[config.mk]
export PLATFORM = ihp-sg13g2
export DESIGN_NAME = if_fetch
export DESIGN_NICKNAME = d
export VERILOG_FILES = /design/src/rtl/if_fetch_pkg.sv /design/src/rtl/if_fetch.sv
export SDC_FILE = /design/constraint.sdc
export NUM_CORES = 1
export LEC_CHECK = 0
export CAP_MARGIN = 20
export CORE_AREA = 18 18 195 198
export DETAILED_ROUTE_END_ITERATION = 16
export DIE_AREA = 0 0 213 216
export DONT_BUFFER_PORTS = 1
export PLACE_DENSITY = 0.78
export SYNTH_ARGS = -nofsm -noshare
export SYNTH_HDL_FRONTEND = slang
export SYNTH_SLANG_ARGS = --single-unit
[constraint.sdc]
create_clock -name clk -period 5.15 [get_ports clk]
set_input_delay 0.2575 -clock clk [delete_from_list [all_inputs] [get_ports clk]]
set_output_delay 0.2575 -clock clk [all_outputs]
set_load 0.01 [all_outputs]
[src/rtl/if_fetch_pkg.sv]
// Shared widths, state encoding and byte-assembly helper for the instruction fetch stage.
package if_fetch_pkg;

    localparam int          INST_ADDR_W = 32;
    localparam int          INST_W      = 32;
    localparam logic [31:0] ZERO_WORD   = 32'h0000_0000;

    typedef enum logic [1:0] {
        IDLE  = 2'd0,
        FETCH = 2'd1,
        DRAIN = 2'd2,
        READY = 2'd3
    } fetch_state_e;

    // Little-endian placement of one byte into the instruction word.
    function automatic logic [INST_W-1:0] insert_byte(
        input logic [INST_W-1:0] word,
        input logic [1:0]        idx,
        input logic [7:0]        data
    );
        logic [INST_W-1:0] r;
        r = word;
        r[{idx, 3'b000} +: 8] = data;
        return r;
    endfunction

endpackage

[src/rtl/if_fetch.sv]
// Instruction fetch stage: assembles a 32-bit instruction from four byte reads
// on a req/ack memory port and presents it to the IF/ID register.
module if_fetch
    import if_fetch_pkg::*;
#(
    parameter logic [INST_ADDR_W-1:0] RESET_PC = 32'h0000_0000
) (
    input  logic                   clk,
    input  logic                   rst,
    input  logic [5:0]             stall,
    input  logic                   ex_b_flag,
    input  logic [INST_ADDR_W-1:0] ex_b_target,
    input  logic                   id_b_flag,
    input  logic [INST_ADDR_W-1:0] id_b_target,
    output logic                   mem_req,
    output logic [INST_ADDR_W-1:0] mem_addr,
    input  logic                   mem_ack,
    input  logic [7:0]             mem_rdata,
    output logic [INST_ADDR_W-1:0] if_pc,
    output logic [INST_W-1:0]      if_inst,
    output logic                   stallreq_if
);

    fetch_state_e           state_q, state_d;
    logic [INST_ADDR_W-1:0] pc_q, pc_d;
    logic [1:0]             cnt_q, cnt_d;
    logic [INST_W-1:0]      buf_q, buf_d;
    logic [INST_ADDR_W-1:0] tgt_lat_q, tgt_lat_d;
    logic                   mem_req_q, mem_req_d;
    logic [INST_ADDR_W-1:0] mem_addr_q, mem_addr_d;
    logic [INST_ADDR_W-1:0] if_pc_q, if_pc_d;
    logic [INST_W-1:0]      if_inst_q, if_inst_d;
    logic                   stallreq_q, stallreq_d;

    logic                   redirect;
    logic [INST_ADDR_W-1:0] tgt;
    logic                   unused_stall_bits;

    // Only bit 0 of the stall vector belongs to this stage.
    assign unused_stall_bits = ^stall[5:1];

    assign redirect = ex_b_flag | id_b_flag;
    assign tgt      = ex_b_flag ? ex_b_target : id_b_target;

    always_comb begin
        state_d   = state_q;
        pc_d      = pc_q;
        cnt_d     = cnt_q;
        buf_d     = buf_q;
        tgt_lat_d = tgt_lat_q;

        case (state_q)
            IDLE: begin
                state_d = FETCH;
                cnt_d   = 2'd0;
            end
            FETCH: begin
                if (redirect) begin
                    if (mem_ack) begin
                        pc_d  = tgt;
                        cnt_d = 2'd0;
                    end else begin
                        // The outstanding request must still complete before refetching.
                        tgt_lat_d = tgt;
                        state_d   = DRAIN;
                    end
                end else if (mem_ack) begin
                    buf_d = insert_byte(buf_q, cnt_q, mem_rdata);
                    cnt_d = cnt_q + 2'd1;
                    if (cnt_q == 2'd3) begin
                        state_d = READY;
                    end
                end
            end
            DRAIN: begin
                if (redirect) begin
                    tgt_lat_d = tgt;
                end
                if (mem_ack) begin
                    pc_d    = tgt_lat_d;
                    cnt_d   = 2'd0;
                    state_d = FETCH;
                end
            end
            READY: begin
                if (redirect) begin
                    pc_d    = tgt;
                    cnt_d   = 2'd0;
                    state_d = FETCH;
                end else if (!stall[0]) begin
                    pc_d    = pc_q + 32'd4;
                    cnt_d   = 2'd0;
                    state_d = FETCH;
                end
            end
            default: begin
                state_d = IDLE;
            end
        endcase

        // Outputs are registered images of the next state.
        mem_req_d  = (state_d == FETCH) || (state_d == DRAIN);
        mem_addr_d = mem_addr_q;
        if (state_d == FETCH) begin
            mem_addr_d = pc_d + {30'd0, cnt_d};
        end
        if_pc_d    = (state_d == READY) ? pc_d  : ZERO_WORD;
        if_inst_d  = (state_d == READY) ? buf_d : ZERO_WORD;
        stallreq_d = (state_d != READY);
    end

    always_ff @(posedge clk or negedge rst) begin
        if (!rst) begin
            state_q    <= IDLE;
            pc_q       <= RESET_PC;
            cnt_q      <= 2'd0;
            buf_q      <= ZERO_WORD;
            tgt_lat_q  <= ZERO_WORD;
            mem_req_q  <= 1'b0;
            mem_addr_q <= ZERO_WORD;
            if_pc_q    <= ZERO_WORD;
            if_inst_q  <= ZERO_WORD;
            stallreq_q <= 1'b1;
        end else begin
            state_q    <= state_d;
            pc_q       <= pc_d;
            cnt_q      <= cnt_d;
            buf_q      <= buf_d;
            tgt_lat_q  <= tgt_lat_d;
            mem_req_q  <= mem_req_d;
            mem_addr_q <= mem_addr_d;
            if_pc_q    <= if_pc_d;
            if_inst_q  <= if_inst_d;
            stallreq_q <= stallreq_d;
        end
    end

    assign mem_req     = mem_req_q;
    assign mem_addr    = mem_addr_q;
    assign if_pc       = if_pc_q;
    assign if_inst     = if_inst_q;
    assign stallreq_if = stallreq_q;

endmodule

Yosys cells after proc, flatten, opt, wreduce, memory -nomap -nowiden

Cells that the tools add are included.

Bits of input ports: 83
Flip-flop bits (word level): 198

Reductions and logical operators: 4
Equal/unequal tests: 10
Bitwise logic cells: 1
Shift operators: 2
Mux-type cells: 31
Add/sub/neg operators: 4

Operators with widths:

| kind                                                  | number |
|---|---|
| two-way mux 32 bit                                    | 14 |
| one-hot mux 32 bit (3 select lines)                   | 1 |
| one-hot mux 32 bit (2 select lines)                   | 1 |
| adder 32 x 2 -> 32 bit                                | 1 |
| adder 32 x 3 -> 32 bit (second input constant)        | 1 |
| bitwise mux 32 bit                                    | 1 |
| variable shift 8 x 7 -> 32 bit (first input constant) | 1 |
| variable part select 8 x 7 -> 32 bit                  | 1 |
| two-way mux 2 bit                                     | 12 |
| one-hot mux 2 bit (4 select lines)                    | 2 |
| == test 2 bit (second input constant)                 | 5 |
| negation 5 -> 7 bit                                   | 1 |
| != test 2 bit (second input constant)                 | 3 |
| == test 2 x 1 -> 1 bit (second input constant)        | 2 |
| AND reduction 3 bit                                   | 1 |
| adder 2 x 1 -> 2 bit (second input constant)          | 1 |
| zero test 2 bit                                       | 1 |
| nonzero test 2 bit                                    | 1 |
| logical OR 1 bit                                      | 1 |
| bitwise OR 1 bit                                      | 1 |

Longest topological paths before layout

Gate-level depths: netlist of run 1.

Depth in word-level cells: 7
Gate-level depth with buffers: 16
Mapped depth without buffers: 9

Least setup slack after synthesis of run 1

OpenSTA, ideal clock, no wires.

Kind: input to register
Start: input stall[0]
End: register mem_addr_q[20], in the netlist mem_addr[20]
Setup time: 0.119 ns
Data arrival time: 1.929 ns
Stages on the path: 12
Setup slack: 3.102 ns
Data required time: 5.031 ns
Buffers on the path: 3
Cell sequence: nand2b_1 > buf_2 > nor4_1 > mux2_1 > and4_1 > buf_1 > or2_1 > or4_1 > buf_4 > nor4_1 > mux2_1 > a21o_1

Cells in the longest elaborated chain, start to end: 4
Elaborated cells on any way between the ends: 11
Those cells by class: add/sub (1); eq/ne (1); mux (9)

RTL lines:

| what                                                                                      | RTL line                         | source |
|---|---|---|
| start, declared                                                                           | if_fetch.sv:10                   | `input logic [5:0] stall,` |
| two-way mux 2 bit or two-way mux 32 bit (tied branches)                                   | if_fetch.sv:90                   | `end else if (!stall[0]) begin` |
| two-way mux 2 bit or two-way mux 32 bit (tied branches)                                   | if_fetch.sv:86                   | `if (redirect) begin` |
| one-hot mux 2 bit (4 select lines) or one-hot mux 32 bit (3 select lines) (tied branches) | if_fetch.sv:52                   | `case (state_q)` |
| adder 32 x 2 -> 32 bit or == test 2 x 1 -> 1 bit (tied branches)                          | if_fetch.sv:105, if_fetch.sv:104 |  |
| end signal, assigned                                                                      | if_fetch.sv:131                  | `mem_addr_q <= mem_addr_d;` |
| end, declared                                                                             | if_fetch.sv:30                   | `logic [INST_ADDR_W-1:0] mem_addr_q, mem_addr_d;` |

Several ways; a longest one is shown, not always the timed one.
A chain may end at the register's enable or synchronous reset.

Worst setup path in the final report of run 1

Start: register state_q[1]
End: register mem_addr_q[29], in the netlist mem_addr[29]

Cells in the longest elaborated chain, start to end: 5
Elaborated cells on any way between the ends: 16
Those cells by class: add/sub (1); eq/ne (4); mux (10); reduce/logical (1)

RTL lines:

| what                                                                           | RTL line        | source |
|---|---|---|
| start, declared                                                                | if_fetch.sv:24  | `fetch_state_e state_q, state_d;` |
| start signal, assigned                                                         | if_fetch.sv:125 | `state_q <= state_d;` |
| parallel branches: the longest is 5 deep, another holds adder 32 x 2 -> 32 bit | -               |  |

Several ways; the timed one is not identified.

==> results by group, run 1 <==
Route
  • Antenna Nets Post-Route: 0
  • Sum of Metal3 wire segment lengths after detailed routing: 16.8 mm
  • Detailed-route vias per instance: a little under 7
  • Routed length on Metal4: 919 um
  • Total DRC errors in the routed layout: 0
  • Routed WL per cell: 33.5 um
  • Initial DRC Count: 465
  • Metal2 wire length: ~17 mm
  • Total wirelength of the detailed-routed design: ~35 mm
  • TritonRoute pass-1 iters: 4
  • Total via count after detailed routing: 7297

Clock tree
  • Number of buffers added by the clock tree synthesis step: a little under 50
  • Clock transition at the registers of the reported paths: 0.03 ns
  • Sink count of the clock tree: between 150 and 200
  • CTS root buffer: sg13g2_buf_8
  • H-tree depth reported by CTS: 5
  • Clk buf depth: 3
  • Clock tree from TritonCTS: done
  • Gates resized, CTS repair: 0
  • Worst skew pair latency: about 0.38 ns

Power
  • Power per Cell Area: 242 mW/mm2
  • Net switching power: 986 uW
  • Int Pwr: about 3700 uW
  • Proportion of power drawn by flip-flops and latches: between 50% and 60%
  • P_leak: 0.873 uW
  • Part of the total power dissipated in the clock network: ~30%
  • Proportion of power drawn by combinational gates: between 10% and 20%
  • Share of total power consumed by net switching: 20.9%
  • Worst supply voltage drop on vdd: around 4.5 mV

Floorplanning
  • Initial Utilization: a little under 60%
  • Floorplan Core Area: approximately 0.031 mm2
  • Die Footprint: 0.0460 mm2
  • Number of top-level design ports: roughly 180
  • Die Wd: 213 um
  • Number of well taps: 0
  • Num rows: 47
  • Die height: 216 um

STA
  • Setup slack after layout: between 2 and 2.5 ns
  • Max-fanout violation count: 1
  • Highest attainable clock frequency: about 370 MHz
  • Final min period: ~2.7 ns
  • Final number of setup-violating endpoints: 0
  • Setup tns final: 0 ns
  • Worst-case clock skew: roughly 0.011 ns
  • Actual slew at the worst max-slew pin: 0.854 ns
  • Worst-case headroom to the max-slew limit: between 60% and 70%
  • Total count of max-transition violations in the final report: 0
  • Final cycle utilization of the critical path: a little over half
  • Setup repair after global routing missed its margin: no
  • Hold Vio Cnt, Final: 0

Placement
  • Detailed Place HPWL: roughly 26 mm
  • PortBufs: 0
  • Placer Congestion: between 0.5 and 0.6
  • Place WS: ~2.5 ns

Job
  • Max-cap violation count: 0

GRT
  • Congestion Overflow GR: 0
  • Largest net degree at the start of global routing: 199
  • Overall routing resource usage: under 10%
  • Wire length of the first global-routing pass: 53.4 mm
  • Via count of the first global-routing pass: roughly 7600
  • Initial antenna violation count: 0

Logic synthesis
  • Post-synthesis area per instance: 18.0 um2
  • Fraction of the yosys area taken by sequential cells: between 50% and 60%
  • Gate count after technology mapping: around 1000
  • Warning count from the yosys run: 1
  • Number of distinct standard cells referenced by the synthesized netlist: 35
  • Synth Net Count: 1109
  • Register bit total from synthesis: 198
  • Syn Std Cell Area: approximately 0.018 mm2

Setup path
  • Data required time at the worst endpoint: 5.39 ns
  • Maximum fanout along the worst path: 8
  • Kind of end point of the critical path: flop
  • Worst setup path category: reg -> reg
  • Arrival time reported for the critical path endpoint: between 2 and 3 ns
  • Startpoint type of the worst setup path: flop

Layout
  • Antenna diode count: 0
  • Sequential cell area: slightly below 0.01 mm2
  • Filler cell count in the final layout: 1502
  • Layout Nets: about 1100
  • Fraction of layout instances using a drive strength above 1: approximately 5.6%
  • Multi-input gate area: approximately 0.0075 mm2
  • Commonest non-fill, non-tap cells in the layout: sg13g2_dfrbpq_1 (198), sg13g2_mux2_1 (96), sg13g2_and2_1 (84), sg13g2_nand2_1 (84), sg13g2_o21ai_1 (78)
  • Commonest non-fill, non-tap cell in the layout: sg13g2_dfrbpq_1
  • Layout Area Growth over Synthesis: 5.57%

Run status
  • Outcome: complete, but fails checks
  • Violated checks: max-fanout violations

Min path
  • Hold WC Path Type: in -> async
[power by group through the flow]
stage                     Clock (uW)  Sequential, uW  Combinational (uW)
after floorplan                    0            2680                 509
after global placement             0            2760                 554
after detailed placement           0            2760                 568
after CTS                       1400            2750                 574
after global routing            1470            2770                 648
final                           1390            2740                 579
[layer usage]
layer / share of wire [%] / vias to the layer above / global-route usage (%)
Metal1: - / 3733 / -
Metal2: 49 / 3408 / 23.3
Metal3: 48 / 156 / 17.0
Metal4: 2.6 / 0 / 0.188
Metal5: 0 / - / 0
[synth_stat cells]
cell	count	area, um2
sg13g2_and2_1	84	762
sg13g2_o21ai_1	78	708
sg13g2_buf_4	10	145
sg13g2_and3_1	7	88.9
sg13g2_buf_2	31	281
sg13g2_inv_1	50	272
sg13g2_xnor2_1	20	290
sg13g2_nand2b_1	15	136
sg13g2_a221oi_1	24	348
sg13g2_nor2_2	2	21.8
sg13g2_a21o_1	13	165
sg13g2_nor3_2	2	32.7
sg13g2_mux2_1	96	1740
sg13g2_a21oi_2	1	14.5
sg13g2_nand2_2	2	21.8
sg13g2_nor3_1	19	172
sg13g2_nand4_1	34	370
sg13g2_xor2_1	8	116
sg13g2_or3_1	10	127
sg13g2_nor4_2	3	65.3
sg13g2_nor4_1	15	163
sg13g2_nand3b_1	4	50.8
sg13g2_dfrbpq_1	198	9700
sg13g2_nand3_1	22	200
sg13g2_nor2b_1	9	81.6
sg13g2_a21oi_1	37	336
sg13g2_a22oi_1	20	217
sg13g2_buf_8	9	212
sg13g2_nand2_1	84	610
sg13g2_or2_1	10	90.7
sg13g2_buf_16	1	45.4
sg13g2_or4_1	5	72.6
sg13g2_nor2_1	49	356
sg13g2_and4_1	10	145
sg13g2_buf_1	44	319
[critical path, stage by stage (launching register included)]
cell and delay (ns):
sg13g2_dfrbpq_1 0.25, sg13g2_buf_1 0.18, sg13g2_nand2b_1 0.13, sg13g2_nor2_1 0.28
sg13g2_buf_1 0.24, sg13g2_a221oi_1 0.11, sg13g2_o21ai_1 0.19, sg13g2_o21ai_1 0.19
sg13g2_or4_1 0.35, sg13g2_nor4_2 0.20, sg13g2_buf_1 0.20, sg13g2_nand2_1 0.08
sg13g2_a221oi_1 0.13
[stage by stage]
step           cells  power [uW]  hold WS (ns)  area (um2)  utilization (%)
3_5_place_dp     988        3330         0.277       17900             57.0
5_1_grt         1048        4880      -0.00987       19500             62.2
3_3_place_gp     988        3310         0.271       17900             57.0
6_report        1048        4710       0.00828       19500             62.2
2_1_floorplan   1026        3180         0.260       18500                -
4_1_cts         1045        4720      0.000234       19500             62.0
[sequential cells by signal, indices dropped and copies added (netlist names)]
register	flops
buf_q	32
if_inst	32
stallreq_if	1
pc_q	32
if_pc	32
mem_addr	32
mem_req	1
cnt_q	2
state_q	2
tgt_lat_q	32
[cell type report]
cell class              instances  share of cell area (%)
clock inverters                 6                   0.167
repair buffers                 62                    2.54
multi-input cells             683                    38.5
inverters                      50                    1.40
clock buffers                  49                    7.71
flip-flops and latches        198                    49.7
[kinds of logic after synthesis]
family	count (synthesis)	share of synthesized area, %
AOI/OAI and AO/OA	173	9.68
xor gates and xnor gates	28	2.20
buffers and inverters	145	6.90
DFF	198	52.5
muxes	96	9.43
and+or+nand+nor	386	19.3
[repair_timing]
item,in CTS,in global routing
hold endpoints to repair,4,3
setup buffers,0,0
hold buffers,2,3
[final timing paths]
kind	from	cells past startpoint	endpoint	slack, ns
min	rst	0	tgt_lat_q[30]	0.008
min in group clk	mem_rdata[6]	1	buf_q[30]	0.03
max	state_q[1]	12	mem_addr[29]	2.47
max reg2reg	state_q[1]	12	mem_addr[29]	2.47
max in group asynchronous	rst	0	pc_q[12]	4.97
min reg2reg	tgt_lat_q[31]	2	tgt_lat_q[31]	0.29
(Power assumes the default switching activity.)
==> run 2: changes to the inputs <==
--- a/config.mk
+++ b/config.mk
@@ -6,11 +6,11 @@
 export NUM_CORES = 1
 export LEC_CHECK = 0
 export CAP_MARGIN = 20
-export CORE_AREA = 18 18 195 198
+export CORE_AREA = 18 18 201 204
 export DETAILED_ROUTE_END_ITERATION = 16
-export DIE_AREA = 0 0 213 216
+export DIE_AREA = 0 0 219 222
 export DONT_BUFFER_PORTS = 1
-export PLACE_DENSITY = 0.78
+export PLACE_DENSITY = 0.77
 export SYNTH_ARGS = -nofsm -noshare
 export SYNTH_HDL_FRONTEND = slang
 export SYNTH_SLANG_ARGS = --single-unit
==> constraint.sdc (replaced) <==
create_clock -name clk -period 2.4 [get_ports clk]
set_input_delay 0.12 -clock clk [delete_from_list [all_inputs] [get_ports clk]]
set_output_delay 0.12 -clock clk [all_outputs]
set_load 0.01 [all_outputs]
==> run 2 against run 1 <==
The run ends with negative hold slack, max-fanout violations unresolved. Final area is 5.2% higher. Core utilization down 0.14 points. Fmax increased by 19%. Global-route usage hardly changed. Clock skew rose by 0.012 ns. Routed wire length grew 5.8%. Die area rose by 5.7%. First-iteration DRC count increased by 25%. Flip-flop and latch count did not move.
==> results by group, run 2 (synthesis results as in run 1) <==
Setup path
  • Arrival time reported for the critical path endpoint: 2.48 ns (-0.43 ns)
  • Startpoint type of the worst setup path: flop
  • Register-to-Register Setup Slack: 0.14 ns (-2.33 ns)
  • Worst setup path category: reg -> reg
  • Maximum fanout along the worst path: 8 (unchanged)
  • Data required time at the worst endpoint: 2.63 ns (-2.76 ns)
  • Kind of end point of the critical path: flop

Layout
  • Layout Area Growth over Synthesis: 11.1%
  • Commonest non-fill, non-tap cell in the layout: sg13g2_dfrbpq_1
  • Utilization of the core after routing: 62.0% (-0.14 points)
  • Commonest non-fill, non-tap cells in the layout: sg13g2_dfrbpq_1 (198), sg13g2_mux2_1 (96), sg13g2_buf_1 (87)
  • Fraction of layout instances using a drive strength above 1: 6.54% (+0.91 points)
  • Layout Nets: 1211 (+7.5%)
  • Antenna diode count: 0 (unchanged)
  • Filler cell count in the final layout: 1605 (+6.9%)

Route
  • Metal2 wire length: 18.8 mm (+8.0%)
  • Total via count after detailed routing: 7723 (+5.8%)
  • Total DRC errors in the routed layout: 0 (unchanged)
  • Initial DRC Count: 581 (+25%)
  • Antenna Nets Post-Route: 0 (unchanged)
  • Detailed-route vias per instance: 6.82 (-2.0%)
  • Routed length on Metal4: 974 um (+6.0%)
  • Routed WL per cell: 32.8 um (-2.1%)
  • TritonRoute pass-1 iters: 4 (unchanged)
  • Sum of Metal3 wire segment lengths after detailed routing: 17.4 mm (+3.5%)
  • Total wirelength of the detailed-routed design: 37.2 mm (+5.8%)

Floorplanning
  • Number of well taps: 0 (unchanged)
  • Initial Utilization: 55.8% (-3.0 points)
  • Number of top-level design ports: 181 (unchanged)
  • Die height: 222 um (+2.8%)
  • Num rows: 48 (+2.1%)
  • Floorplan Core Area: 0.0331 mm2 (+5.5%)
  • Die Wd: 219 um (+2.8%)
  • Die Footprint: 0.0486 mm2 (+5.7%)

Job
  • Max-cap violation count: 0 (unchanged)

Run status
  • Violated checks: negative hold slack, max-fanout violations
  • Outcome: complete, but fails checks

Power
  • Worst supply voltage drop on vdd: 13.2 mV (+190%)
  • P_leak: 0.925 uW (+6.1%)
  • Power per Cell Area: 500 mW/mm2 (+110%)
  • Share of total power consumed by net switching: 21.2% (+0.29 points)
  • Proportion of power drawn by combinational gates: 13.3% (+1.0 points)
  • Part of the total power dissipated in the clock network: 29.2% (-0.4 points)
  • Net switching power: 2170 uW (+120%)
  • Int Pwr: 8080 uW (+120%)
  • Proportion of power drawn by flip-flops and latches: 57.4% (-0.8 points)

GRT
  • Initial antenna violation count: 0 (unchanged)
  • Wire length of the first global-routing pass: 55.2 mm (+3.2%)
  • Via count of the first global-routing pass: 7811 (+2.3%)
  • Congestion Overflow GR: 0 (unchanged)
  • Overall routing resource usage: 9.94% (-0.050 points)
  • Largest net degree at the start of global routing: 194 (-2.5%)

STA
  • Setup tns final: 0 ns (unchanged)
  • Worst-case headroom to the max-slew limit: 78.0% (+12 points)
  • Setup repair after global routing missed its margin: no
  • Hold Vio Cnt, Final: 46 (+46)
  • Total count of max-transition violations in the final report: 0 (unchanged)
  • Worst-case clock skew: 0.0224 ns (+0.0118 ns)
  • Highest attainable clock frequency: 443 MHz (+19%)
  • Final number of setup-violating endpoints: 0 (unchanged)
  • Final hold slack: -0.100 ns (-0.108 ns)
  • Max-fanout violation count: 1 (unchanged)
  • Final min period: 2.26 ns (-0.420 ns)
  • Actual slew at the worst max-slew pin: 0.551 ns (-0.303 ns)
  • Final cycle utilization of the critical path: 94.1% (+42 points)

Clock tree
  • Worst skew pair latency: 0.39 ns (about the same)
  • Number of buffers added by the clock tree synthesis step: 49 (unchanged)
  • Clock transition at the registers of the reported paths: 0.03 ns (about the same)
  • Sink count of the clock tree: 198 (unchanged)
  • CTS root buffer: sg13g2_buf_8
  • H-tree depth reported by CTS: 5 (unchanged)
  • Clock tree from TritonCTS: done
  • Clk buf depth: 3 (unchanged)

Placement
  • PortBufs: 0 (unchanged)
  • Placer Congestion: 0.537 (-2.9%)
  • Detailed Place HPWL: 26.8 mm (+2.8%)

Min path
  • Hold WC Path Type: in -> async
run 2: cell types whose count changed in the layout (fill, tap and decap cells not counted):
cell / delta
sg13g2_dlygate4sd3_1: +40
sg13g2_buf_1: +30
sg13g2_buf_2: +11
sg13g2_buf_4: +3
sg13g2_a21oi_1: -1
sg13g2_a21oi_2: +1
run 2: power groups by stage:
| stage | clock network [uW] | registers (uW) | logic, uW |
|---|---|---|---|
| after CTS | 3020 | 5900 | 1340 |
| after detailed placement | 0 | 5940 | 1270 |
| after floorplan | 0 | 5740 | 1090 |
| after global routing | 3160 | 5950 | 1510 |
| after global placement | 0 | 5920 | 1240 |
| final | 3000 | 5890 | 1370 |
run 2: per-layer routing:
metal / vias up / share of wire (%) / track usage [%]
Metal1: 3904 / - / -
Metal2: 3634 / 50 / 24.2
Metal3: 185 / 47 / 16.4
Metal4: 0 / 2.6 / 0.0735
Metal5: - / 0 / 0
run 2: path summary, 6_finish.rpt:
check | from | end | cells after the start
hold reg to reg | tgt_lat_q[15] | tgt_lat_q[15] | 2
max in group asynchronous | rst | tgt_lat_q[27] | 1
setup reg to reg | pc_q[7] | mem_addr[29] | 10
setup / recovery | pc_q[7] | mem_addr[29] | 10
min in group clk | ex_b_flag | tgt_lat_q[24] | 2
hold / removal | rst | tgt_lat_q[24] | 0
run 2: timing repair:
action	CTS	global route
hold buffers	45	0
resized for setup	0	7
endpoints found under the setup margin	0	24
setup buffers	0	7
endpoints found under the hold margin	89	0
run 2: worst max-delay path, cell delays in order, from the launching register on:
cell	delay [ns]
sg13g2_dfrbpq_1	0.23
sg13g2_nand3_1	0.20
sg13g2_nor4_1	0.34
sg13g2_mux2_1	0.23
sg13g2_and4_1	0.14
sg13g2_or2_1	0.12
sg13g2_or4_1	0.27
sg13g2_nor4_2	0.21
sg13g2_buf_2	0.17
sg13g2_nand2_1	0.07
sg13g2_a221oi_1	0.13
run 2: metrics by stage:
stage | std cells | hold WS [ns] | setup slack [ns] | power (uW) | area [um2]
after detailed placement | 1025 | 0.269 | 0.0867 | 7210 | 18200
after global placement | 1025 | 0.266 | 0.171 | 7160 | 18200
after global routing | 1132 | 0.00937 | 0.00481 | 10600 | 20500
after floorplan | 1026 | 0.217 | 0.432 | 6830 | 18500
final | 1132 | -0.100 | 0.141 | 10300 | 20500
after CTS | 1125 | 0.000265 | 0.0767 | 10300 | 20400
run 2: layout make-up:
type | instances | area, um2 | share of cell area, %
inverter | 50 | 272 | 1.33
sequential | 198 | 9700 | 47.3
clock buffer | 49 | 1500 | 7.33
timing repair buffer | 146 | 1510 | 7.35
multi-input combinational | 683 | 7510 | 36.6
clock inverter | 6 | 32.7 | 0.159
==> run 3: changes to the inputs <==
--- a/config.mk
+++ b/config.mk
@@ -10,7 +10,7 @@
 export DETAILED_ROUTE_END_ITERATION = 16
 export DIE_AREA = 0 0 219 222
 export DONT_BUFFER_PORTS = 1
-export PLACE_DENSITY = 0.77
+export PLACE_DENSITY = 0.81
 export SYNTH_ARGS = -nofsm -noshare
 export SYNTH_HDL_FRONTEND = slang
 export SYNTH_SLANG_ARGS = --single-unit
==> run 3 against run 2 <==
The flow still finishes with violations (negative hold slack, max-fanout violations). Sequential power hardly changed. Hold slack lost 0.0092 ns. Final cell count about the same. Sequential share of layout area is essentially flat. Count of clock-buffer cells in the layout stayed put. Critical path type unchanged. Critical endpoint unchanged. Highest routed layer is now Metal5.
==> results by group, run 3 (synthesis results as in run 1) <==
STA
  • Hold Vio Cnt, Final: 45 (-2.2%)
  • Final number of setup-violating endpoints: 0 (unchanged)
  • Worst-case clock skew: 0.0191 ns (-0.00326 ns)
  • Max-fanout violation count: 1 (unchanged)
  • Final hold slack: -0.109 ns (-0.00920 ns)
  • Total count of max-transition violations in the final report: 0 (unchanged)
  • Highest attainable clock frequency: 437 MHz (-1.3%)
  • Actual slew at the worst max-slew pin: 0.378 ns (-0.173 ns)
  • Setup repair after global routing missed its margin: no
  • Final cycle utilization of the critical path: 95.3% (+1.2 points)
  • Setup slack after layout: 0.112 ns (-0.0292 ns)
  • Final min period: 2.29 ns (+0.0292 ns)
  • Worst-case headroom to the max-slew limit: 84.9% (+6.9 points)
  • Setup tns final: 0 ns (unchanged)

Floorplanning
  • Initial Utilization: 55.8% (unchanged)
  • Number of top-level design ports: 181 (unchanged)
  • Floorplan Core Area: 0.0331 mm2 (unchanged)
  • Num rows: 48 (unchanged)
  • Die Footprint: 0.0486 mm2 (unchanged)
  • Die height: 222 um (unchanged)
  • Die Wd: 219 um (unchanged)
  • Number of well taps: 0 (unchanged)

Run status
  • Violated checks: negative hold slack, max-fanout violations
  • Outcome: complete, but fails checks

Layout
  • Layout Area Growth over Synthesis: 11.1% (about the same)
  • Utilization of the core after routing: 62.0% (about the same)
  • Layout Nets: 1210 (-0.083%)
  • Commonest non-fill, non-tap cell in the layout: sg13g2_dfrbpq_1
  • Post-route design area: 0.0205 mm2 (about the same)
  • Commonest non-fill, non-tap cells in the layout: sg13g2_dfrbpq_1 (198), sg13g2_mux2_1 (96), sg13g2_buf_1 (91)
  • Fraction of layout instances using a drive strength above 1: 6.19% (-0.35 points)
  • Antenna diode count: 0 (unchanged)

Setup path
  • Delay of the slowest cell on the worst path: 0.25 ns (-0.09 ns)
  • Startpoint type of the worst setup path: flop
  • Slowest library cell on the worst path: sg13g2_dfrbpq_1
  • Critical path buffer and inverter count: 4 (+3)
  • Arrival time reported for the critical path endpoint: 2.53 ns (+0.05 ns)
  • Most repeated library cell on the critical path: sg13g2_buf_1
  • Data required time at the worst endpoint: 2.64 ns (about the same)
  • Maximum fanout along the worst path: 7 (-1)
  • List of cells traversed by the critical path: buf_1 > nand2_2 > nor2_2 > buf_8 > buf_1 > nand2_1 > mux2_1 > a22oi_1 > nand4_1 > nor4_2 > buf_1 > nand2_1 > a221oi_1
  • Worst setup path category: reg -> reg
  • Kind of end point of the critical path: flop
  • Crit-path leading delay family: simple AND/OR/NAND/NOR gates

Route
  • Routed WL per cell: 33.5 um (+1.9%)
  • Total via count after detailed routing: 7869 (+1.9%)
  • Antenna Nets Post-Route: 0 (unchanged)
  • Total DRC errors in the routed layout: 0 (unchanged)
  • Total wirelength of the detailed-routed design: 37.8 mm (+1.8%)
  • TritonRoute pass-1 iters: 5 (+1)
  • Initial DRC Count: 490 (-16%)
  • Detailed-route vias per instance: 6.96 (+2.0%)

Clock tree
  • Clock transition at the registers of the reported paths: 0.03 ns (about the same)
  • H-tree depth reported by CTS: 5 (unchanged)
  • Clk buf depth: 3 (unchanged)
  • Number of buffers added by the clock tree synthesis step: 49 (unchanged)
  • Sink count of the clock tree: 198 (unchanged)
  • Worst skew pair latency: 0.38 ns (about the same)
  • CTS root buffer: sg13g2_buf_8
  • Clock tree from TritonCTS: done

Placement
  • Detailed Place HPWL: 27.4 mm (+2.2%)
  • Place WS: 0.119 ns (+0.0325 ns)
  • Placer Congestion: 0.578 (+7.5%)
  • Total placed instance area: 0.0182 mm2 (+0.19%)
  • PortBufs: 0 (unchanged)

Power
  • P_leak: 0.941 uW (+1.7%)
  • Power per Cell Area: 500 mW/mm2 (about the same)
  • Worst supply voltage drop on vdd: 6.99 mV (-47%)

GRT
  • Overall routing resource usage: 10.3% (+0.38 points)
  • Wire length of the first global-routing pass: 57.3 mm (+3.9%)
  • Busiest layer in global routing: Metal2
  • Initial antenna violation count: 0 (unchanged)
  • Congestion Overflow GR: 0 (unchanged)
  • Global-route Metal4 utilization: 0.184% (+0.11 points)
  • Largest net degree at the start of global routing: 191 (-1.5%)
  • Metal3 usage in global routing: 16.6% (+0.22 points)
  • Metal2 usage in global routing: 25.5% (+1.3 points)
  • Via count of the first global-routing pass: 7925 (+1.5%)

Min path
  • Hold WC Path Type: in -> async

Job
  • Max-cap violation count: 0 (unchanged)
-- run 3: per-stage QoR --
stage	total power, uW	instances
global placement	7160	1025
CTS	10200	1118
detailed placement	7220	1025
floorplan	6830	1026
finish	10300	1131
global route	10700	1131
-- run 3: final timing paths --
kind / startpoint / end / slack, ns / cells after the start
setup / recovery: state_q[1] / mem_addr[29] / 0.11 / 13
hold / removal: rst / tgt_lat_q[21] / -0.11 / 0
setup reg to reg: state_q[1] / mem_addr[29] / 0.11 / 13
hold reg to reg: tgt_lat_q[31] / tgt_lat_q[31] / 0.29 / 2
max in group asynchronous: rst / tgt_lat_q[22] / 1.83 / 2
min in group clk: ex_b_flag / tgt_lat_q[22] / 0 / 3
-- run 3: power breakdown --
| group | internal (uW) | switching [uW] | total [uW] |
|---|---|---|---|
| combinational | 629 | 748 | 1380 |
| clock | 1990 | 1000 | 2990 |
| sequential | 5470 | 423 | 5890 |
-- run 3: final cells by class --
cell class / instances / area, um2
clock inverter: 6 / 32.7
inverter: 50 / 272
fill: 1551 / 12600
sequential: 198 / 9700
clock buffer: 49 / 1500
timing repair buffer: 145 / 1510
multi-input combinational: 683 / 7520
-- run 3: repair_timing --
| item | CTS | global route |
|---|---|---|
| hold buffers | 38 | 7 |
| endpoints found under the setup margin | 0 | 8 |
| endpoints found under the hold margin | 90 | 4 |
| setup buffers | 0 | 5 |
| gates resized for setup | 0 | 2 |
-- run 3: per-layer routing --
| metal | wire length [um] | vias to the layer above |
|---|---|---|
| Metal3 | 17400 | 252 |
| Metal2 | 18800 | 3698 |
| Metal1 | - | 3917 |
| Metal4 | 1550 | 2 |
| Metal5 | 16 | - |
